This run uses the ASAP7 PDK with modified .lib files. The gates' delay, capacitance and power values were changed, so the results differ from those of the original ASAP7. The other PDK files (.lef, .gds, wire RC) are unchanged.

==> src/rtl/btn_pkg.sv <==
// -----------------------------------------------------------------------------
// btn_pkg
// Purpose : shared definitions for the push-button event controller.
//           Button index names, the debounce FSM state type and the event FIFO
//           entry layout.
// Ports   : none (package).
// Optional: BTN_AUTOREPEAT_EN (used by btn_debounce / btn_event_ctrl) enables
//           auto-repeat events while a button is held.
// -----------------------------------------------------------------------------
package btn_pkg;

    localparam int BTN_UP     = 0;
    localparam int BTN_DOWN   = 1;
    localparam int BTN_LEFT   = 2;
    localparam int BTN_RIGHT  = 3;
    localparam int BTN_CENTER = 4;

    typedef enum logic [1:0] {
        DB_IDLE      = 2'd0,
        DB_PRESS_CHK = 2'd1,
        DB_HELD      = 2'd2,
        DB_REL_CHK   = 2'd3
    } db_state_t;

    typedef struct packed {
        logic       rep;
        logic [2:0] code;
    } btn_event_t;

endpackage

==> src/rtl/btn_debounce.sv <==
// -----------------------------------------------------------------------------
// btn_debounce
// Purpose : one button channel: 2-FF synchroniser, debounce FSM and (with
//           BTN_AUTOREPEAT_EN defined) a held-button repeat counter.
// Ports   : clk      system clock
//           rstn     synchronous active-low reset
//           i_btn    raw asynchronous button level
//           o_db     debounced level (1 in HELD / REL_CHK)
//           o_press  one-cycle request: press accepted this cycle
//           o_rep    one-cycle request: auto-repeat due this cycle
// Macro   : BTN_AUTOREPEAT_EN - when undefined o_rep is constant 0 and no
//           repeat counter exists.
// -----------------------------------------------------------------------------
module btn_debounce
    import btn_pkg::*;
#(
    parameter int DB_CNT     = 1000000,
    parameter int REPEAT_CNT = 25000000
) (
    input  logic clk,
    input  logic rstn,
    input  logic i_btn,
    output logic o_db,
    output logic o_press,
    output logic o_rep
);

    localparam int CW = $clog2(DB_CNT + 1);
    localparam logic [CW-1:0] CNT_ONE  = CW'(1);
    localparam logic [CW-1:0] CNT_LAST = CW'(DB_CNT - 1);

    // The FSM needs at least one increment after the load-1 entry step.
    if (DB_CNT < 2) begin : g_bad_db_cnt
        $error("btn_debounce: DB_CNT must be at least 2");
    end
    if (REPEAT_CNT < 2) begin : g_bad_repeat_cnt
        $error("btn_debounce: REPEAT_CNT must be at least 2");
    end

    logic [1:0]    r_sync;
    logic          w_sync;
    db_state_t     r_state;
    db_state_t     w_state_next;
    logic [CW-1:0] r_cnt;
    logic [CW-1:0] w_cnt_next;

    assign w_sync = r_sync[1];

    always_ff @(posedge clk) begin
        if (!rstn) begin
            r_sync  <= 2'b00;
            r_state <= DB_IDLE;
            r_cnt   <= '0;
        end else begin
            r_sync  <= {r_sync[0], i_btn};
            r_state <= w_state_next;
            r_cnt   <= w_cnt_next;
        end
    end

    // The entry step loads 1, so reaching DB_CNT means the increment happens
    // while the counter holds DB_CNT-1.
    always_comb begin
        w_state_next = r_state;
        w_cnt_next   = r_cnt;
        o_press      = 1'b0;
        case (r_state)
            DB_IDLE: begin
                if (w_sync) begin
                    w_state_next = DB_PRESS_CHK;
                    w_cnt_next   = CNT_ONE;
                end
            end
            DB_PRESS_CHK: begin
                if (!w_sync) begin
                    w_state_next = DB_IDLE;
                    w_cnt_next   = '0;
                end else if (r_cnt == CNT_LAST) begin
                    w_state_next = DB_HELD;
                    w_cnt_next   = '0;
                    o_press      = 1'b1;
                end else begin
                    w_cnt_next   = r_cnt + CNT_ONE;
                end
            end
            DB_HELD: begin
                if (!w_sync) begin
                    w_state_next = DB_REL_CHK;
                    w_cnt_next   = CNT_ONE;
                end
            end
            DB_REL_CHK: begin
                if (w_sync) begin
                    w_state_next = DB_HELD;
                    w_cnt_next   = '0;
                end else if (r_cnt == CNT_LAST) begin
                    w_state_next = DB_IDLE;
                    w_cnt_next   = '0;
                end else begin
                    w_cnt_next   = r_cnt + CNT_ONE;
                end
            end
            default: begin
                w_state_next = DB_IDLE;
                w_cnt_next   = '0;
            end
        endcase
    end

    assign o_db = (r_state == DB_HELD) || (r_state == DB_REL_CHK);

`ifdef BTN_AUTOREPEAT_EN
    localparam int RW = $clog2(REPEAT_CNT + 1);

    logic [RW-1:0] r_rep_cnt;
    logic          w_rep_hit;

    // Counts only cycles that stay in HELD; any exit (including a bounce into
    // REL_CHK) restarts the period from 0.
    assign w_rep_hit = (r_state == DB_HELD) && w_sync
                       && (r_rep_cnt == RW'(REPEAT_CNT - 1));

    always_ff @(posedge clk) begin
        if (!rstn) begin
            r_rep_cnt <= '0;
        end else if ((r_state == DB_HELD) && w_sync) begin
            r_rep_cnt <= w_rep_hit ? '0 : r_rep_cnt + RW'(1);
        end else begin
            r_rep_cnt <= '0;
        end
    end

    assign o_rep = w_rep_hit;
`else
    assign o_rep = 1'b0;
`endif

endmodule

==> src/rtl/btn_event_ctrl.sv <==
// -----------------------------------------------------------------------------
// btn_event_ctrl
// Purpose : debounces N_BTN push-buttons and queues one event per press in a
//           small FIFO polled/popped by the CPU.
// Ports   : clk       system clock
//           rstn      synchronous active-low reset
//           btn_i     raw button levels (1 = pressed)
//           ev_pop    pop strobe, removes head entry (ignored when empty)
//           ov_clr    clears the sticky overflow flag
//           ev_valid  FIFO non-empty
//           ev_code   button index at head, 0 when empty
//           ev_rep    head entry is an auto-repeat, 0 when empty
//           ev_level  FIFO occupancy
//           overflow  sticky: an event was dropped on a full FIFO
//           btn_db_o  debounced button levels
// Macro   : BTN_AUTOREPEAT_EN - enables held-button repeat events (ev_rep=1).
// -----------------------------------------------------------------------------
module btn_event_ctrl
    import btn_pkg::*;
#(
    parameter int N_BTN      = 5,
    parameter int DB_CNT     = 1000000,
    parameter int FIFO_DEPTH = 4,
    parameter int REPEAT_CNT = 25000000
) (
    input  logic             clk,
    input  logic             rstn,
    input  logic [N_BTN-1:0] btn_i,
    input  logic             ev_pop,
    input  logic             ov_clr,
    output logic             ev_valid,
    output logic [2:0]       ev_code,
    output logic             ev_rep,
    output logic [2:0]       ev_level,
    output logic             overflow,
    output logic [N_BTN-1:0] btn_db_o
);

    localparam int PW = $clog2(FIFO_DEPTH);
    localparam int LW = $clog2(FIFO_DEPTH + 1);

    if ((FIFO_DEPTH < 2) || ((FIFO_DEPTH & (FIFO_DEPTH - 1)) != 0)) begin : g_bad_depth
        $error("btn_event_ctrl: FIFO_DEPTH must be a power of 2, at least 2");
    end

    logic [N_BTN-1:0] w_db;
    logic [N_BTN-1:0] w_press;
    logic [N_BTN-1:0] w_rep_set;

    for (genvar gi = 0; gi < N_BTN; gi++) begin : g_btn
        btn_debounce #(
            .DB_CNT     (DB_CNT),
            .REPEAT_CNT (REPEAT_CNT)
        ) u_debounce (
            .clk     (clk),
            .rstn    (rstn),
            .i_btn   (btn_i[gi]),
            .o_db    (w_db[gi]),
            .o_press (w_press[gi]),
            .o_rep   (w_rep_set[gi])
        );
    end

    assign btn_db_o = w_db;

    // ---------------- pending bits and priority arbiter ----------------
    logic [N_BTN-1:0] r_pend;
    logic [N_BTN-1:0] r_pend_rep;
    logic [N_BTN-1:0] w_grant;
    logic             w_found;
    btn_event_t       w_push_entry;

    always_comb begin
        w_grant      = '0;
        w_found      = 1'b0;
        w_push_entry = '0;
        for (int i = 0; i < N_BTN; i++) begin
            if (r_pend[i] && !w_found) begin
                w_found           = 1'b1;
                w_grant[i]        = 1'b1;
                w_push_entry.code = 3'(i);
                w_push_entry.rep  = r_pend_rep[i];
            end
        end
    end

    // ---------------- FIFO ----------------
    btn_event_t     r_mem [FIFO_DEPTH];
    logic [PW-1:0]  r_wr_ptr;
    logic [PW-1:0]  r_rd_ptr;
    logic [LW-1:0]  r_level;
    logic           r_ov;
    logic           w_pop;
    logic           w_full;
    logic           w_push;
    logic           w_drop;
    btn_event_t     w_head;

    assign w_full = (r_level == LW'(FIFO_DEPTH));
    assign w_pop  = ev_pop && (r_level != '0);
    // A pop in the same cycle frees the slot, so a full FIFO still accepts.
    assign w_push = w_found && (!w_full || w_pop);
    assign w_drop = w_found && w_full && !w_pop;

    always_ff @(posedge clk) begin
        if (w_push) begin
            r_mem[r_wr_ptr] <= w_push_entry;
        end
    end

    always_ff @(posedge clk) begin
        if (!rstn) begin
            r_pend     <= '0;
            r_pend_rep <= '0;
            r_wr_ptr   <= '0;
            r_rd_ptr   <= '0;
            r_level    <= '0;
            r_ov       <= 1'b0;
        end else begin
            // Granted bit is consumed (pushed or dropped); new requests merge.
            r_pend     <= (r_pend & ~w_grant) | w_press | w_rep_set;
            r_pend_rep <= (r_pend_rep & ~(w_press | w_rep_set)) | (w_rep_set & ~w_press);
            if (w_push) begin
                r_wr_ptr <= r_wr_ptr + PW'(1);
            end
            if (w_pop) begin
                r_rd_ptr <= r_rd_ptr + PW'(1);
            end
            case ({w_push, w_pop})
                2'b10:   r_level <= r_level + LW'(1);
                2'b01:   r_level <= r_level - LW'(1);
                default: r_level <= r_level;
            endcase
            r_ov <= w_drop | (r_ov & ~ov_clr);
        end
    end

    assign w_head   = r_mem[r_rd_ptr];
    assign ev_valid = (r_level != '0);
    assign ev_code  = ev_valid ? w_head.code : 3'd0;
    assign ev_rep   = ev_valid ? w_head.rep : 1'b0;
    assign ev_level = 3'(r_level);
    assign overflow = r_ov;

endmodule

==> config.mk <==
export PLATFORM = asap7
export DESIGN_NAME = btn_event_ctrl
export DESIGN_NICKNAME = d
export VERILOG_FILES = /design/src/rtl/btn_pkg.sv /design/src/rtl/btn_debounce.sv /design/src/rtl/btn_event_ctrl.sv
export SDC_FILE = /design/constraint.sdc
export NUM_CORES = 1
export LEC_CHECK = 0
export BC_NLDM_LIB_FILES = /design/modified/asap7sc7p5t_AO_RVT_FF_nldm_211120.lib /design/modified/asap7sc7p5t_INVBUF_RVT_FF_nldm_220122.lib /design/modified/asap7sc7p5t_OA_RVT_FF_nldm_211120.lib /design/modified/asap7sc7p5t_SIMPLE_RVT_FF_nldm_211120.lib /design/modified/asap7sc7p5t_SEQ_RVT_FF_nldm_220123.lib
export BUFFER_PORTS_ARGS = -buffer_cell BUFx2_ASAP7_75t_R
export CAP_MARGIN = 30
export CORE_MARGIN = 1
export CORE_UTILIZATION = 50
export CORNER = BC
export DETAILED_ROUTE_END_ITERATION = 8
export PLACE_DENSITY = 0.83
export SYNTH_ARGS = -nofsm -noshare
export SYNTH_HDL_FRONTEND = slang
export SYNTH_SLANG_ARGS = --single-unit
export TNS_END_PERCENT = 30
==> constraint.sdc <==
# times in ps, capacitances in fF
create_clock -name clk -period 190 [get_ports clk]
set_clock_uncertainty 20 [all_clocks]
set_input_delay 28.5 -clock clk [delete_from_list [all_inputs] [get_ports clk]]
set_output_delay 28.5 -clock clk [all_outputs]
set_load 2 [all_outputs]
==> asap7_excerpts/config.mk <==
# Excerpt of asap7/config.mk
# The design's config.mk overrides what is set with ?=.
export DONT_USE_CELLS          = *x1p*_ASAP7* *xp*_ASAP7*
export DONT_USE_CELLS          += SDF* ICG*
export PLACE_DENSITY ?= 0.60
export MIN_ROUTING_LAYER       ?= M2
export MIN_CLK_ROUTING_LAYER   ?= M4
export MAX_ROUTING_LAYER       ?= M7
==> asap7_excerpts/tech.lef <==
# Excerpt of asap7/lef/asap7_tech_1x_201209.lef
LAYER M2
  TYPE ROUTING ;
  DIRECTION HORIZONTAL ;
  WIDTH 0.018 ;
  PITCH 0.045 0.036 ;
END M2
LAYER M3
  TYPE ROUTING ;
  DIRECTION VERTICAL ;
  PITCH 0.036 ;
  WIDTH 0.018 ;
END M3
LAYER M4
  TYPE ROUTING ;
  DIRECTION HORIZONTAL ;
  PITCH 0.048 ;
  WIDTH 0.024 ;
END M4
LAYER M5
  TYPE ROUTING ;
  DIRECTION VERTICAL ;
  PITCH 0.048 ;
  WIDTH 0.024 ;
END M5
LAYER M6
  TYPE ROUTING ;
  DIRECTION HORIZONTAL ;
  PITCH 0.064 ;
  WIDTH 0.032 ;
END M6
LAYER M7
  TYPE ROUTING ;
  DIRECTION VERTICAL ;
  PITCH 0.064 ;
  WIDTH 0.032 ;
  TYPE ROUTING ;
  DIRECTION VERTICAL ;
END M7
# Excerpt of asap7/lef/asap7sc7p5t_28_R_1x_220121a.lef
SITE asap7sc7p5t
  CLASS CORE ;
  SIZE 0.054 BY 0.270 ;
END asap7sc7p5t
==> asap7_excerpts/setRC.tcl <==
# Excerpt of asap7/setRC.tcl
# kohm/um and fF/um, for estimates until the routed wires are extracted.
set_layer_rc -layer M2 -resistance 4.62311E-02 -capacitance 1.84542E-01
set_layer_rc -layer M3 -resistance 3.63251E-02 -capacitance 1.53955E-01
set_layer_rc -layer M4 -resistance 2.03083E-02 -capacitance 1.89434E-01
set_layer_rc -layer M5 -resistance 1.93005E-02 -capacitance 1.71593E-01
set_layer_rc -layer M6 -resistance 1.18619E-02 -capacitance 1.76146E-01
set_layer_rc -layer M7 -resistance 1.25311E-02 -capacitance 1.47030E-01
set_wire_rc -signal -resistance 3.23151E-02 -capacitance 1.73323E-01
set_wire_rc -clock -resistance 5.13971E-02 -capacitance 1.44549E-01
==> asap7_excerpts/modified/cells.lib <==
/* modified .lib (not the original values) */
/* Excerpt of the modified library that the flow read. Cells: for some kinds of gate, the type with
   the most total area after synthesis of the first run. It also covers part of the worst setup path
   after synthesis of the first run. Delay tables are given for some arcs of that path, cut to the
   rows and columns near its slews and loads. Further tables are examples, with their first few
   index points only. All files have the units and conditions of the first. Other cells, attributes
   and tables are omitted. */
/* /design/modified/asap7sc7p5t_AO_RVT_FF_nldm_211120.lib (modified) */
library (asap7sc7p5t_AO_RVT_FF_nldm_211120) {
  delay_model : table_lookup;
  capacitive_load_unit (1,ff);
  leakage_power_unit : "1pW";
  time_unit : "1ps";
  voltage_unit : "1V";
  nom_voltage : 0.77;
  lu_table_template (delay_template_7x7_x1) {
    variable_1 : input_net_transition;
    variable_2 : total_output_net_capacitance;
  }
  cell (AO21x1_ASAP7_75t_R) {
    area : 0.08748;
    leakage_power () {
      value : 55.7703;
    }
    pin (Y) {
      direction : output;
      function : "(A1 * A2) + (B)";
      timing () {
        related_pin : "A1";
        timing_sense : positive_unate;
        timing_type : combinational;
        cell_rise (delay_template_7x7_x1) {
          index_1 ("5, 10");
          index_2 ("0.72, 1.44, 2.88");
          values ( \
            "10.3366, 12.2435, 15.659", \
            "11.0726, 12.9826, 16.3936" \
          );
        }
      }
    }
    pin (A1) {
      direction : input;
      capacitance : 0.706809;
    }
    pin (A2) {
      direction : input;
      capacitance : 0.722957;
    }
    pin (B) {
      direction : input;
      capacitance : 0.723288;
    }
  }
}
/* /design/modified/asap7sc7p5t_INVBUF_RVT_FF_nldm_220122.lib (modified) */
library (asap7sc7p5t_INVBUF_RVT_FF_nldm_211120) {
  lu_table_template (delay_template_7x7_x1) {
    variable_1 : input_net_transition;
    variable_2 : total_output_net_capacitance;
  }
  cell (BUFx2_ASAP7_75t_R) {
    area : 0.0729;
    leakage_power () {
      value : 47.8382;
    }
    pin (Y) {
      direction : output;
      function : "A";
      timing () {
        related_pin : "A";
        timing_sense : positive_unate;
        timing_type : combinational;
        cell_fall (delay_template_7x7_x1) {
          index_1 ("5, 10");
          index_2 ("5.76, 11.52");
          values ( \
            "16.3136, 22.1449", \
            "17.6663, 23.4958" \
          );
        }
      }
    }
    pin (A) {
      direction : input;
      capacitance : 0.807859;
    }
  }
  cell (BUFx3_ASAP7_75t_R) {
    area : 0.08748;
    pin (Y) {
      direction : output;
      function : "A";
      timing () {
        related_pin : "A";
        timing_sense : positive_unate;
        timing_type : combinational;
        cell_fall (delay_template_7x7_x1) {
          index_1 ("5, 10");
          index_2 ("2.88, 5.76, 11.52");
          values ( \
            "11.58, 13.8618, 17.8918", \
            "12.9367, 15.2127, 19.2444" \
          );
        }
      }
    }
    pin (A) {
      direction : input;
      capacitance : 0.970918;
    }
  }
  cell (INVx1_ASAP7_75t_R) {
    area : 0.04374;
    leakage_power () {
      value : 24.4622;
    }
    pin (Y) {
      direction : output;
      function : "!A";
      timing () {
        related_pin : "A";
        timing_sense : negative_unate;
        timing_type : combinational;
        cell_rise (delay_template_7x7_x1) {
          index_1 ("5, 10");
          index_2 ("0.72, 1.44");
          values ( \
            "2.88291, 3.9791", \
            "3.70332, 4.91255" \
          );
        }
      }
    }
    pin (A) {
      direction : input;
      capacitance : 0.936691;
    }
  }
}
/* /design/modified/asap7sc7p5t_OA_RVT_FF_nldm_211120.lib (modified) */
library (asap7sc7p5t_OA_RVT_FF_nldm_211120) {
  lu_table_template (delay_template_7x7_x1) {
    variable_1 : input_net_transition;
    variable_2 : total_output_net_capacitance;
  }
  cell (OA21x2_ASAP7_75t_R) {
    area : 0.10206;
    leakage_power () {
      value : 98.2662;
    }
    pin (Y) {
      direction : output;
      function : "(A1 * B) + (A2 * B)";
      timing () {
        related_pin : "A1";
        timing_sense : positive_unate;
        timing_type : combinational;
        cell_rise (delay_template_7x7_x1) {
          index_1 ("5, 10");
          index_2 ("1.44, 2.88");
          values ( \
            "12.3085, 14.3", \
            "13.4586, 15.4506" \
          );
        }
      }
    }
    pin (A1) {
      direction : input;
      capacitance : 0.871883;
    }
    pin (A2) {
      direction : input;
      capacitance : 0.914371;
    }
    pin (B) {
      direction : input;
      capacitance : 0.897213;
    }
  }
}
/* /design/modified/asap7sc7p5t_SIMPLE_RVT_FF_nldm_211120.lib (modified) */
library (asap7sc7p5t_SIMPLE_RVT_FF_nldm_250407) {
  lu_table_template (delay_template_7x7) {
    variable_1 : input_net_transition;
    variable_2 : total_output_net_capacitance;
  }
  power_lut_template (power_template_7x7) {
    variable_1 : input_transition_time;
    variable_2 : total_output_net_capacitance;
  }
  cell (AND3x1_ASAP7_75t_R) {
    area : 0.08748;
    cell_leakage_power : 28.3722;
    leakage_power () {
      value : 28.3722;
    }
    pin (Y) {
      direction : output;
      function : "(A * B * C)";
      timing () {
        related_pin : "C";
        timing_sense : positive_unate;
        timing_type : combinational;
        cell_rise (delay_template_7x7) {
          index_1 ("5, 10");
          index_2 ("0.72, 1.44");
          values ( \
            "13.1935, 15.1993", \
            "13.7091, 15.7113" \
          );
        }
      }
      internal_power () {
        related_pin : "C";
        rise_power (power_template_7x7) {
          index_1 ("5, 10");
          index_2 ("0.72, 1.44, 2.88");
          values ( \
            "0.311427, 0.319885, 0.33009", \
            "0.302244, 0.310611, 0.320848" \
          );
        }
      }
    }
    pin (A) {
      direction : input;
      capacitance : 0.783986;
    }
    pin (B) {
      direction : input;
      capacitance : 0.734936;
    }
    pin (C) {
      direction : input;
      capacitance : 0.7745;
    }
  }
  cell (NAND2x1_ASAP7_75t_R) {
    area : 0.08748;
    cell_leakage_power : 53.3066;
    leakage_power () {
      value : 53.3066;
    }
    pin (Y) {
      direction : output;
      function : "(!A) + (!B)";
      timing () {
        related_pin : "A";
        timing_sense : negative_unate;
        timing_type : combinational;
        cell_rise (delay_template_7x7) {
          index_1 ("5, 10");
          index_2 ("0.72, 1.44, 2.88");
          values ( \
            "4.26522, 5.36646, 7.50712", \
            "5.16669, 6.27451, 8.42974" \
          );
        }
      }
    }
    pin (A) {
      direction : input;
      capacitance : 1.38109;
    }
    pin (B) {
      direction : input;
      capacitance : 1.3831;
    }
  }
  cell (NOR2x1_ASAP7_75t_R) {
    area : 0.08748;
    cell_leakage_power : 19.2666;
    leakage_power () {
      value : 19.2666;
    }
    pin (Y) {
      direction : output;
      function : "(!A * !B)";
      timing () {
        related_pin : "A";
        timing_sense : negative_unate;
        timing_type : combinational;
        cell_rise (delay_template_7x7) {
          index_1 ("5, 10");
          index_2 ("0.72, 1.44, 2.88");
          values ( \
            "3.84408, 4.91434, 7.00762", \
            "4.53456, 5.63898, 7.74273" \
          );
        }
      }
    }
    pin (A) {
      direction : input;
      capacitance : 1.56879;
    }
    pin (B) {
      direction : input;
      capacitance : 1.59003;
    }
  }
  cell (OR3x1_ASAP7_75t_R) {
    area : 0.08748;
    cell_leakage_power : 35.6753;
    leakage_power () {
      value : 35.6753;
    }
    pin (Y) {
      direction : output;
      function : "(A) + (B) + (C)";
      timing () {
        related_pin : "A";
        timing_sense : positive_unate;
        timing_type : combinational;
        cell_fall (delay_template_7x7) {
          index_1 ("5, 10, 20, 40");
          index_2 ("0.72, 1.44, 2.88");
          values ( \
            "9.8995, 11.3099, 13.6491", \
            "10.5768, 11.982, 14.3248", \
            "12.1435, 13.5474, 15.8903", \
            "14.5933, 16.0449, 18.4481" \
          );
        }
      }
      internal_power () {
        related_pin : "C";
        rise_power (power_template_7x7) {
          index_1 ("5, 10, 20");
          index_2 ("0.72, 1.44");
          values ( \
            "0.265143, 0.27382", \
            "0.258542, 0.265442", \
            "0.252351, 0.25852" \
          );
        }
      }
    }
    pin (A) {
      direction : input;
      capacitance : 0.830193;
    }
    pin (B) {
      direction : input;
      capacitance : 0.778747;
    }
    pin (C) {
      direction : input;
      capacitance : 0.82076;
    }
  }
  cell (OR5x1_ASAP7_75t_R) {
    area : 0.11664;
    pin (Y) {
      direction : output;
      function : "(A) + (B) + (C) + (D) + (E)";
      timing () {
        related_pin : "D";
        timing_sense : positive_unate;
        timing_type : combinational;
        cell_fall (delay_template_7x7) {
          index_1 ("20, 40, 80");
          index_2 ("0.72, 1.44");
          values ( \
            "18.4812, 20.2282", \
            "20.0157, 21.7786", \
            "22.1146, 23.9322" \
          );
        }
      }
    }
    pin (A) {
      direction : input;
      capacitance : 0.720522;
    }
    pin (B) {
      direction : input;
      capacitance : 0.663547;
    }
    pin (C) {
      direction : input;
      capacitance : 0.661002;
    }
    pin (D) {
      direction : input;
      capacitance : 0.661518;
    }
    pin (E) {
      direction : input;
      capacitance : 0.713294;
    }
  }
  cell (XNOR2x2_ASAP7_75t_R) {
    area : 0.16038;
    cell_leakage_power : 86.4444;
    leakage_power () {
      value : 86.4444;
    }
    pin (Y) {
      direction : output;
      function : "(A * B) + (!A * !B)";
    }
    pin (A) {
      direction : input;
      capacitance : 1.10388;
    }
    pin (B) {
      direction : input;
      capacitance : 1.03463;
    }
  }
  cell (XOR2x2_ASAP7_75t_R) {
    area : 0.16038;
    pin (Y) {
      direction : output;
      function : "(A * !B) + (!A * B)";
      timing () {
        related_pin : "B";
        timing_sense : non_unate;
        timing_type : combinational;
        cell_rise (delay_template_7x7) {
          index_1 ("5, 10, 20");
          index_2 ("1.44, 2.88");
          values ( \
            "20.4304, 22.6821", \
            "21.8372, 24.0953", \
            "24.383, 26.6391" \
          );
        }
      }
    }
    pin (A) {
      direction : input;
      capacitance : 1.01574;
    }
    pin (B) {
      direction : input;
      capacitance : 1.10337;
    }
  }
}
/* /design/modified/asap7sc7p5t_SEQ_RVT_FF_nldm_220123.lib (modified) */
library (asap7sc7p5t_SEQ_RVT_FF_nldm_220123) {
  lu_table_template (delay_template_7x7) {
    variable_1 : input_net_transition;
    variable_2 : total_output_net_capacitance;
  }
  power_lut_template (passive_power_template_7x1) {
    variable_1 : input_transition_time;
  }
  cell (DFFHQNx1_ASAP7_75t_R) {
    area : 0.2916;
    leakage_power () {
      value : 84.3909;
    }
    pin (QN) {
      direction : output;
      function : "IQN";
      timing () {
        related_pin : "CLK";
        timing_sense : non_unate;
        timing_type : rising_edge;
        cell_fall (delay_template_7x7) {
          index_1 ("5, 10");
          index_2 ("2.88, 5.76");
          values ( \
            "42.3968, 51.434", \
            "43.9569, 52.9931" \
          );
        }
      }
    }
    pin (CLK) {
      direction : input;
      capacitance : 0.657733;
      internal_power () {
        when : "(!D * !QN)";
        fall_power (passive_power_template_7x1) {
          index_1 ("5, 10, 20");
          values ( \
            "0.605849, 0.600958, 0.596606" \
          );
        }
      }
    }
    pin (D) {
      direction : input;
      capacitance : 0.782901;
    }
    ff (IQN,IQNN) {
      clocked_on : "CLK";
      next_state : "!D";
    }
  }
}
The following results are with the modified .lib, not the original.
After elaboration in Yosys (flattened, before gate mapping)
Memory sizes are Yosys's and may differ from the RTL's. A register that Yosys moved wholly into a read port is not among the register bits.
Index checks and enable logic that the tools add are counted.

storage, ports and cells
  register bits = 138
  RAM bits = 16
  bits of input ports = 9
  memories = 1

operators by class
  add/subtract/negate cells = 9
  equality and inequality tests = 43
  multiplexer cells = 101
  bitwise logic cells = 8
  reductions and logical operators = 37

memory list
  memory  words  bits a word  read ports  clocked after Yosys merged registers in  wr ports  line                  source
  r_mem   4      4            1           1                                        1         btn_event_ctrl.sv:88  btn_event_t r_mem [FIFO_DEPTH];

operators by type and width
  cell                     number
  $mux W20                 25
  $pmux W20 S4             5
  $add A20 B1 Y20 const B  5
  $eq A20 B20 Y1 const B   5
  $mux W2                  32
  $pmux W2 S4              5
  $mux W1                  27
  $eq A2 B2 Y1 const B     11
  $mux W4                  5
  $reduce_and A4 Y1        5
  $ne A3 B1 Y1 const B     5
  $ne A3 B3 Y1 const B     5
  $eq A2 B1 Y1 const B     6
  $and A5 B5 Y5            2
  $logic_not A2 Y1         5
  $ne A2 B1 Y1 const B     5
  $ne A2 B2 Y1 const B     5
  $not A5 Y5               2
  $reduce_and A2 Y1        5
  $logic_and A1 B1 Y1      8
  $logic_not A1 Y1         6
  $logic_or A1 B1 Y1       6
  $pmux W3 S2              1
  $or A5 B5 Y5             1
  other kinds (10)         11

Depth between registers and ports, before layout
Gate-level depths: netlist of the first run.

  depth in word-level cells = 16
  gate-level depth with buffers = 8
  depth with buffers taken out = 5

Cells and area by module
A second synthesis of the first run with hierarchy kept.

unflattened totals
  cells, all modules = 1095
  area total of the unflattened synthesis = 133.436 µm²

modules (own cells, without submodules)
  module                                  times used  cells an instance  area each (µm²)  sequential area each (µm²)
  btn_debounce (g_btn[0].u_debounce ...)  4           180                21.608           6.998
  btn_event_ctrl                          1           215                27.133           10.498
  btn_debounce (g_btn[4].u_debounce)      1           160                19.873           6.998

Least setup slack after synthesis of the first run
OpenSTA, ideal clock, no wires.

  path type = reg2reg
  start = reg g_btn[0].u_debounce.r_cnt[0]
  end = reg g_btn[0].u_debounce.r_cnt[18]
  arrival = 162.8 ps
  required time = 154.5 ps
  setup slack = -8.3 ps
  stages on the path, launching flop included = 8
  buffers on the path = 2
  period minus slack after synthesis = 198.3 ps
  cells stage by stage = DFFHQNx1 OR3x1 BUFx3 OR3x1 BUFx2 OR5x1 XOR2x2 AND3x1

on the way
  word-level cells in the longest chain between the ends = 4

RTL lines
  item                                               line                                    source
  from (decl)                                        btn_debounce.sv:44                      logic [CW-1:0] r_cnt;
  from (signal assigned)                             btn_debounce.sv:57                      r_cnt <= w_cnt_next;
  $add A20 B1 Y20 or $eq A20 B20 Y1 (tied branches)  --
  $mux W20 *                                         btn_debounce.sv:78, btn_debounce.sv:96
  $mux W20, on equally long branches                 btn_debounce.sv:93, btn_debounce.sv:75
  $pmux W20 S4 *                                     btn_debounce.sv:67                      case (r_state)

Mark *: on every way between the ends. The rest lies on a longest branch, timed or not.
A chain may end at the register's enable or synchronous reset.

Cells and area after synthesis of the first run, for the excerpt's cell types
instances and area
  cell                           number  area (µm²)
  DFFHQNx1                       156     45.490
  AND3x1                         97      8.486
  OR3x1                          70      6.124
  NAND2x1                        54      4.724
  OA21x2                         42      4.287
  INVx1                          96      4.199
  AO21x1                         37      3.237
  BUFx2                          41      2.989
  NOR2x1                         30      2.624
  XNOR2x2                        16      2.566
  XOR2x2                         15      2.406
  OR5x1                          16      1.866
  BUFx3                          8       0.700
  types not in the excerpt (21)  224     25.063
  total                          902     114.759

Worst setup path after synthesis of the first run, arc by arc
OpenSTA, ideal clock, no wires.

start of the path
  path type = reg2reg
  launch clock arrival = 0.0 ps

arc by arc
  cell      arc        edges         input slew (ps)  fanout  output load (fF)  cell delay (ps)
  DFFHQNx1  CLK -> QN  rise -> fall  0.0              5       5.26              48.3
  OR3x1     A -> Y     fall -> fall  36.6             1       0.97              14.7
  BUFx3     A -> Y     fall -> fall  5.8              8       7.71              15.4
  OR3x1     A -> Y     fall -> fall  13.3             1       0.81              11.3
  BUFx2     A -> Y     fall -> fall  5.0              7       9.40              20.0
  OR5x1     D -> Y     fall -> fall  21.9             1       1.10              19.5
  XOR2x2    B -> Y     fall -> rise  7.5              1       0.77              20.1
  AND3x1    C -> Y     rise -> rise  6.1              1       0.78              13.5

end of the path
  arrival = 162.8 ps
  required time = 154.5 ps
  setup slack = -8.3 ps

The following results are with the modified .lib, not the original.
==> results of run 1 <==
==> flip-flops by register name (all words and copies together) (netlist names), named ones only <==
signal	flops
r_rd_ptr	2
r_pend_rep	5
g_btn.u_debounce.r_state	10
g_btn.u_debounce.r_sync	10
ev_level	3
r_wr_ptr	2
r_mem	16
g_btn.u_debounce.r_cnt	100
r_pend	5
overflow	1
==> worst paths after layout <==
check                                  endpoint                           start
setup / recovery                     ev_code[2]                       flip-flop
hold reg to reg   g_btn[4].u_debounce.r_sync[1]   g_btn[4].u_debounce.r_sync[0]
hold / removal    g_btn[3].u_debounce.r_sync[0]                        btn_i[3]
setup reg to reg   g_btn[1].u_debounce.r_cnt[8]  g_btn[1].u_debounce.r_state[1]
==> critical path: cells and delay by family, from the launching register on <==
kind	cells	cell delay, ps
AOI/OAI and AO/OA	2	33
buffers and inverters	2	30
DFF	1	41
and+or+nand+nor	1	4
==> synth_stat cells, types with 2 or more instances <==
library cell,number
BUFx2,41
OR4x1,36
AND5x2,2
AND3x1,97
OAI21x1,34
DFFHQNx1,156
OA31x2,2
OA21x2,42
NAND2x1,54
XNOR2x2,16
NOR3x1,6
NOR2x1,30
XOR2x2,15
OR3x2,2
BUFx3,8
AOI21x1,6
AO21x1,37
AND2x2,37
AND4x1,18
BUFx6f,4
INVx1,96
AO32x1,8
OR2x2,16
OR3x1,70
AND5x1,13
OA211x2,33
OR5x1,16
==> metal layers <==
metal | share of wire (%) | routed length, um
M7 | 0 | 0
M6 | 0 | 0
M5 | 1.8 | 34
M4 | 6.4 | 123
M3 | 50 | 975
M2 | 41 | 799
==> report_power, final <==
part | internal, mW | switching, mW | leakage [nW]
clock | 0.675 | 0.610 | 2.99
sequential | 1.05 | 0.0190 | 14.6
combinational | 0.0627 | 0.0882 | 37.4
==> what timing repair did <==
action | CTS | global route
setup buffers | 2 | 0
pin swaps | 1 | 3
resized for setup | 24 | 11
endpoints found under the hold margin | 49 | 0
endpoints found under the setup margin | 7 | 16
hold buffers | 38 | 0
==> cell type report <==
class / instances / area share (%)
Multi-Input combinational cell: 596 / 45.34
Sequential cell: 156 / 33.93
Timing Repair Buffer: 166 / 10.86
Clock buffer: 26 / 3.884
Inverter: 96 / 3.222
Tap cell: 110 / 2.387
Clock inverter: 6 / 0.3797
==> stage by stage <==
step / setup TNS [ps] / instance area, um2 / power [mW] / util [%] / cells
final: -149.4 / 134.4 / 2.504 / 59.86 / 1156
after floorplan: -8.497 / 115.2 / 1.209 / - / 902
after global placement: 0 / 124.8 / 1.233 / 55.58 / 1084
after global routing: -191.0 / 134.4 / 2.558 / 59.86 / 1156
after CTS: -153.3 / 134.0 / 2.510 / 59.70 / 1156
after detailed placement: -1.889 / 124.8 / 1.235 / 55.58 / 1084
==> logic make-up after synthesis <==
family | synth area share (%)
compound gates | 15.98
xor+xnor | 4.332
buf+inv | 7.483
flops | 39.64
simple gates | 32.56
==> results.toml, run 1 <==
[status]
outcome = "complete, but fails checks"
violations = "setup timing"

[finish]
multi_input_area_um2 = 60.93
final_common_cell = "DFFHQNx1"
layout_common_cells = "DFFHQNx1, BUFx3, AND3x1"
drive_above_1_share_pct = 36.42
seqCellArea_um2 = 45.61
num_antenna_cells = 0
area_growth_pct = 17.11
nets = 1042
fill_cells = 1008

[yosys]
synth_nets = 911
synthCells = 902
yosysWarnings = 1
synth_seq_area_share_pct = 39.64
synth_area_um2 = 114.8
yosys.area.top_type_share_pct = 39.64
async_flop_share_pct = 0
synth_area_per_cell_um2 = 0.1272
synth_cell_type_count = 34
synthTopCellsByArea = "DFFHQNx1, AND3x1, OR3x1"
synth_flop_cell = "DFFHQNx1"
yosysTopAreaCell = "DFFHQNx1"
synth-seq-cells = 156

[sta]
timing.slew.headroom_pct = 80.44
maxSlewViolCount = 0
max_freq_ghz = 4.542
holdWs_ps = 2.548
setup_ws_ps = -30.17
timing.final.crit_share_pct = 115.9
period_needed_ps = 220.2
rsz0062_at_grt = "yes"
worst_slew_pin_slew_ps = 62.59
hold_viol = 0
setup-violations-final = 8

[detailed_routing]
wl_per_cell_um = 1.671
vias = 8245
drt_wl_total_mm = 1.932
drt_iter0_drc = 209
drc = 0
drtPass1Iterations = 6
routed_via_density = 7.132
ant_nets = 0

[global_routing]
grt_overflow = 0
gr-usage-m3_pct = 16.82
grtUsagem2_pct = 18.69
grt_pass1_vias = 7705
grt_pass1_wl_mm = 3.314
busiest_layer = "M2"
grtUsageTotal_pct = 8.145
grt_max_degree = 20
use_m4_pct = 1.994

[setup_path]
rrSetupSlack_ps = 2
rr_worst_depth = 6
cpMaxStageDelayCell = "DFFHQNx1"
end_kind = "output port"
cp.arrival_ps = 172
slowest_delay_ps = 41
cp.required_ps = 142
path_max_fanout = 16
crit_path_start_kind = "flip-flop"
crit_chain = "BUFx6f, NAND2x1, OA211x2, OA21x2, BUFx3"
worstSetupPathType = "flip-flop to output port"

[floorplan]
dieArea_um2 = 294.1
dieWidth_um = 17.15
coreArea_um2 = 224.5
start_util_pct = 51.11
ios = 23
row_count = 55
die_y_um = 17.15

[cts]
htree_levels = 4
clkSlewWorstSetupHoldPaths_ps = 12
cts_tree = "done"
clockBufferDepth = 2
cts.sinks = 156
clock_tree.root_cell = "BUFx4"
clk_latency_ps = 63
cts_buffers = 17

[power]
p_leak_nw = 54.90
ir_worst_vdd_v = 0.008720
powerDensity_mw_per_mm2 = 18630

[flow_run]
cap_violations = 0

[placed_design]
gp_congestion = 0.5748
numPortBuffers = 22
dp_hpwl_mm = 1.361
pre_cts_slack_ps = -1.424

[hold_path]
min_path_type = "primary input to flip-flop"
whs_path_depth = 7
Power figures use the tool's default switching activity.
==> run 2, diff against run 1 <==
Settings changed: PLACE_DENSITY 0.83 to 0.8, SYNTH_HIERARCHICAL from default to 1, SYNTH_MINIMUM_KEEP_SIZE from default to 0.
Clock period 190 ps to 280 ps, I/O delays scaled along.
The following results are with the modified .lib, not the original.
==> run 2 against run 1 <==
The flow now finishes without violations. Routed wire length up 13%. Sequential share of layout area down 1.7 points. Die area up 14%. Clock-buffer cell count down 5. Total power down 19%. Largest cell class unchanged. Largest power group unchanged.
==> results.toml, run 2 <==
[status]
outcome = "finished, final reports clean"

[global_routing]
grt_pass1_wl_mm = 3.687
grtUsageTotal_pct = 7.869
grt_max_degree = 44
grt_pass1_vias = 8447
grt_overflow = 0

[placed_design]
dp_hpwl_mm = 1.521
numPortBuffers = 22
gp_congestion = 0.5352

[detailed_routing]
wl_per_cell_um = 1.762
ant_nets = 0
drt_iter0_drc = 206
drtPass1Iterations = 4
drc = 0
vias = 9396
routed_via_density = 7.590
drt_wl_total_mm = 2.181

[yosys]
yosysWarnings = 37
yosys.area.top_type_share_pct = 34.09
synth_area_per_cell_um2 = 0.1219
synth_seq_area_share_pct = 34.09
async_flop_share_pct = 0
synth.top_cells.by_count = "INVx1, DFFHQNx1, OA21x2"
synth-compound-area-share_pct = 18.83
synth_comb_area_leader = "simple AND/OR/NAND/NOR gates"
synth_xor_area_share_pct = 1.257
synth_flop_cell = "DFFHQNx1"
synthCells = 1095
synth-seq-cells = 156
synthMostInstantiatedCell = "INVx1"
yosysTopAreaCell = "DFFHQNx1"
synthAdderAreaFrac_pct = 0
synthTopCellsByArea = "DFFHQNx1, OA21x2, INVx1"
synth_cell_type_count = 45
yosys.area_share.simple_pct = 35.76
synth_area_um2 = 133.4
synth_nets = 1104

[cts]
cts.sinks = 156
clkSlewWorstSetupHoldPaths_ps = 13
postCtsSetupBuffers = 0
htree_levels = 4
clk_latency_ps = 65
cts_tree = "done"
cts_buffers = 17
clockBufferDepth = 2
clock_tree.root_cell = "BUFx4"

[hold_path]
min_path_type = "primary input to flip-flop"
hold_path_startpoint = "ov_clr"

[finish]
nets = 1114
num_antenna_cells = 0
top_register = "g_btn.u_debounce/r_cnt"
area_growth_pct = 5.759
reg_top3 = "g_btn.u_debounce/r_cnt x100, r_mem x16"
layout_common_cells = "INVx1, DFFHQNx1, OA21x2"
fin_util_pct = 53.42
drive_above_1_share_pct = 33.63
final_common_cell = "INVx1"
largest_register_ffs = 100
fill_cells = 1313

[flow_run]
cap_violations = 0

[sta]
rsz0062_at_grt = "no"
finalSetupTns_ps = 0
hold_viol = 0
setup-violations-final = 0
timing.slew.headroom_pct = 72.44
period_needed_ps = 253.8
maxSlewViolCount = 0
max_freq_ghz = 3.940
timing.final.crit_share_pct = 90.64
worst_slew_pin_slew_ps = 88.20

[setup_path]
crit_chain = "NAND3x1, OA21x2, BUFx2"
end_kind = "output port"
crit-reg2reg-launch = "g_btn[3].u_debounce/r_state[1]"
cpMaxStageDelayCell = "DFFHQNx1"
worstSetupPathType = "flip-flop to output port"
slowest_delay_ps = 68
cp.arrival_ps = 192
path_max_fanout = 9
crit_start = "ev_level[0]"
crit_path_start_kind = "flip-flop"
cp.required_ps = 218

[power]
internal_power_mw = 1.330
power_frac_comb_pct = 14.4
powerDensity_mw_per_mm2 = 14300
ir_worst_vdd_v = 0.007477
p_clk_share_pct = 44.4
p_leak_nw = 51.64
switching_share_pct = 34.12
switchingPower_mw = 0.6888
seqPwrFrac_pct = 41.2

[floorplan]
coreArea_um2 = 264.2
die_y_um = 18.34
ios = 23
dieArea_um2 = 336.2
start_util_pct = 50.51
dieWidth_um = 18.34
row_count = 60
## run 2: changes by cell type in the layout (fill, tap and decap cells not counted), sizes merged, moves of 19 or more
cell / delta
INV: +66
AND4: +52
NOR2: +34
AO221: +22
AND3: -49
OAI21: -19
OA21: +33
BUF: -111
AND2: +34
## run 2: cells by family after synthesis
logic type | count (synthesis)
other | 5
XOR/XNOR | 10
AND/OR/NAND/NOR | 494
buffers and inverters | 227
AO/OA/AOI/OAI | 203
flip-flops | 156
## run 2: timing repair
item,in CTS,in global routing
endpoints found under the hold margin,20,3
hold buffers,27,1
gates resized for setup,0,0
## run 2: critical path: cells and delay by family (launching register included)
family / cells / cell delay [ps]
and+or+nand+nor: 1 / 28
buffers and inverters: 1 / 12
AOI/OAI and AO/OA: 1 / 16
DFF: 1 / 68
## run 2: layout make-up
class                           count  area [um2]  area share (%)
Multi-Input combinational cell    707       74.52           52.80
Clock buffer                       21       4.651           3.296
Tie cell                            5      0.2187          0.1550
Inverter                          158       6.911           4.897
Timing Repair Buffer               60       4.593           3.254
Sequential cell                   156       45.49           32.23
Tap cell                          120       3.499           2.480
Clock inverter                     11       1.239          0.8782
## run 2: per-stage QoR
step / total power, mW / worst slack, ps / area, um2 / instances / hold slack (ps)
detailed placement: 1.137 / 66.79 / 133.2 / 1178 / 12.74
CTS: 2.025 / 29.34 / 141.0 / 1237 / 1.979
global placement: 1.134 / 69.37 / 133.2 / 1178 / 13.18
global route: 2.071 / 17.92 / 141.1 / 1238 / 1.485
floorplan: 1.114 / 87.42 / 133.4 / 1095 / 11.31
finish: 2.019 / 26.21 / 141.1 / 1238 / 3.308
## run 2: per-layer routing
layer / GRT usage, % / wire length [um] / part of all wire (%)
M5: 1.744 / 31 / 1.4
M4: 1.631 / 141 / 6.5
M6: 0 / 0 / 0
M7: 0 / 0 / 0
M3: 16.24 / 1109 / 51
M2: 18.68 / 898 / 41
## run 2: path summary, 6_finish.rpt
check	end	slack (ps)	cells after the start
setup / recovery	ev_rep	26	3
hold / removal	overflow	3	6
setup reg to reg	g_btn[3].u_debounce/r_cnt[18]	62	5
hold reg to reg	g_btn[4].u_debounce/r_sync[1]	13	1
## run 2: power groups by stage
stage,clock network (mW),logic [mW],registers (mW)
after global routing,0.930,0.307,0.833
after floorplan,0,0.278,0.836
final,0.897,0.291,0.831
after global placement,0,0.281,0.853
after detailed placement,0,0.284,0.853
after CTS,0.901,0.293,0.832
==> run 3, diff against run 2 <==
Settings changed: PLACE_DENSITY 0.8 to 0.83.
Clock period 280 ps to 211 ps, I/O delays scaled along.
The following results are with the modified .lib, not the original.
==> run 3 against run 2 <==
The run now ends with setup timing unresolved. Utilization grew 2.6 points. Register-to-register slack lost 51 ps. Sequential power grew 30%. Sequential share of layout area shrank 1.5 points. Worst setup slack lost 38 ps. Die area is the same. Largest power group unchanged.
==> results.toml, run 3 (synthesized netlist as in run 2, its figures left out) <==
[sta]
hold_viol = 0
timing.final.crit_share_pct = 105.5
maxSlewViolCount = 0
setup-violations-final = 4
setup_ws_ps = -11.69
max_freq_ghz = 4.491
period_needed_ps = 222.7
worst_slew_pin_slew_ps = 77.85
rsz0062_at_grt = "yes"
timing.slew.headroom_pct = 75.67

[global_routing]
grt_pass1_vias = 8893
grtUsageTotal_pct = 8.270
grt_pass1_wl_mm = 3.876
grt_max_degree = 57
grt_overflow = 0

[setup_path]
worstSetupPathType = "flip-flop to output port"
end_kind = "output port"
crit_path_start_kind = "flip-flop"
rrSetupSlack_ps = 11
cp.required_ps = 159
rr_worst_depth = 5
cp.arrival_ps = 171
path_max_fanout = 16

[floorplan]
die_y_um = 18.34
row_count = 60
dieArea_um2 = 336.2
start_util_pct = 50.51
coreArea_um2 = 264.2
dieWidth_um = 18.34
ios = 23

[detailed_routing]
drtPass1Iterations = 4
drc = 0
vias = 9772
drt_iter0_drc = 362
routed_via_density = 7.488
ant_nets = 0
wl_per_cell_um = 1.785
drt_wl_total_mm = 2.330

[cts]
cts.sinks = 156
clk_latency_ps = 62
cts_tree = "done"
clockBufferDepth = 2
clkSlewWorstSetupHoldPaths_ps = 12
clock_tree.root_cell = "BUFx4"
htree_levels = 4
cts_buffers = 17

[finish]
nets = 1181
num_antenna_cells = 0
largest_register_ffs = 100
fin_cells = 1305
drive_above_1_share_pct = 37.47
seqCellArea_um2 = 45.49
fill_cells = 1238
final_common_cell = "INVx1"
top_register = "g_btn.u_debounce/r_cnt"
reg_top3 = "g_btn.u_debounce/r_cnt x100, r_mem x16"
layout_common_cells = "INVx1, DFFHQNx1, OA21x2"
area_growth_pct = 10.83
multi_input_area_um2 = 74.65

[hold_path]
min_path_type = "primary input to flip-flop"
whs_path_depth = 7

[power]
powerDensity_mw_per_mm2 = 19090
p_leak_nw = 57.22
ir_worst_vdd_v = 0.01173

[placed_design]
numPortBuffers = 22
gp_congestion = 0.5317
dp_hpwl_mm = 1.631
pre_cts_slack_ps = 14.25
dp.cells = 1237

[flow_run]
cap_violations = 0

[status]
violations = "setup timing"
outcome = "complete, but fails checks"
run 3: changes by cell type in the layout (fill, tap and decap cells not counted), moves of 2 or more:
cell / change
BUFx2: +4
INVx5: -4
BUFx24: +2
BUFx6f: +4
BUFx3: +60
INVx6: +4
run 3: through the flow:
stage	hold WS (ps)	setup TNS [ps]	power (mW)	utilization [%]	area, um2
floorplan	11.21	0	1.478	-	133.4
global placement	11.47	0	1.519	52.43	138.5
detailed placement	11.77	0	1.524	52.43	138.5
CTS	1.835	-54.67	2.828	55.96	147.8
global route	2.299	-75.83	2.890	55.98	147.9
finish	1.310	-43.27	2.823	55.98	147.9
run 3: worst paths after layout:
check | startpoint | endpoint
worst max-delay path | flip-flop | ev_code[1]
worst min-delay path | ov_clr | overflow
worst max register to register | g_btn[0].u_debounce/r_state[1] | g_btn[0].u_debounce/r_cnt[13]
worst min register to register | g_btn[4].u_debounce/r_sync[0] | g_btn[4].u_debounce/r_sync[1]
run 3: worst max-delay path, cell delays in order (launching register included):
cell and delay (ps):
DFFHQNx1 42, BUFx6f 18, NAND2x1 5, OA211x2 20, OA21x2 13, BUFx3 11
run 3: where the power goes:
part	leakage (nW)	total, mW	switching, mW	internal [mW]
Clock	3.53	1.31	0.615	0.691
Sequential	14.2	1.08	0.0612	1.02
Combinational	39.5	0.434	0.250	0.184
run 3: routing by layer:
layer	routed length (um)	global-route usage [%]
M2	938	19.54
M3	1188	17.12
M4	172	1.643
M5	31	1.911
M6	0	0
M7	0	0
run 3: what timing repair did:
action,4_1_cts,5_1_grt
pin swaps,0,1
resized for setup,7,2
endpoints found under the setup margin,5,5
hold buffers,36,0
setup buffers,0,0
hold endpoints to repair,30,0
run 3: final cells by class:
type	count	share of cell area, %
Multi-Input combinational cell	707	50.48
Clock buffer	24	3.825
Sequential cell	156	30.76
Timing Repair Buffer	127	7.197
Inverter	158	4.673
Tap cell	120	2.366
Clock inverter	8	0.5521
Tie cell	5	0.1479
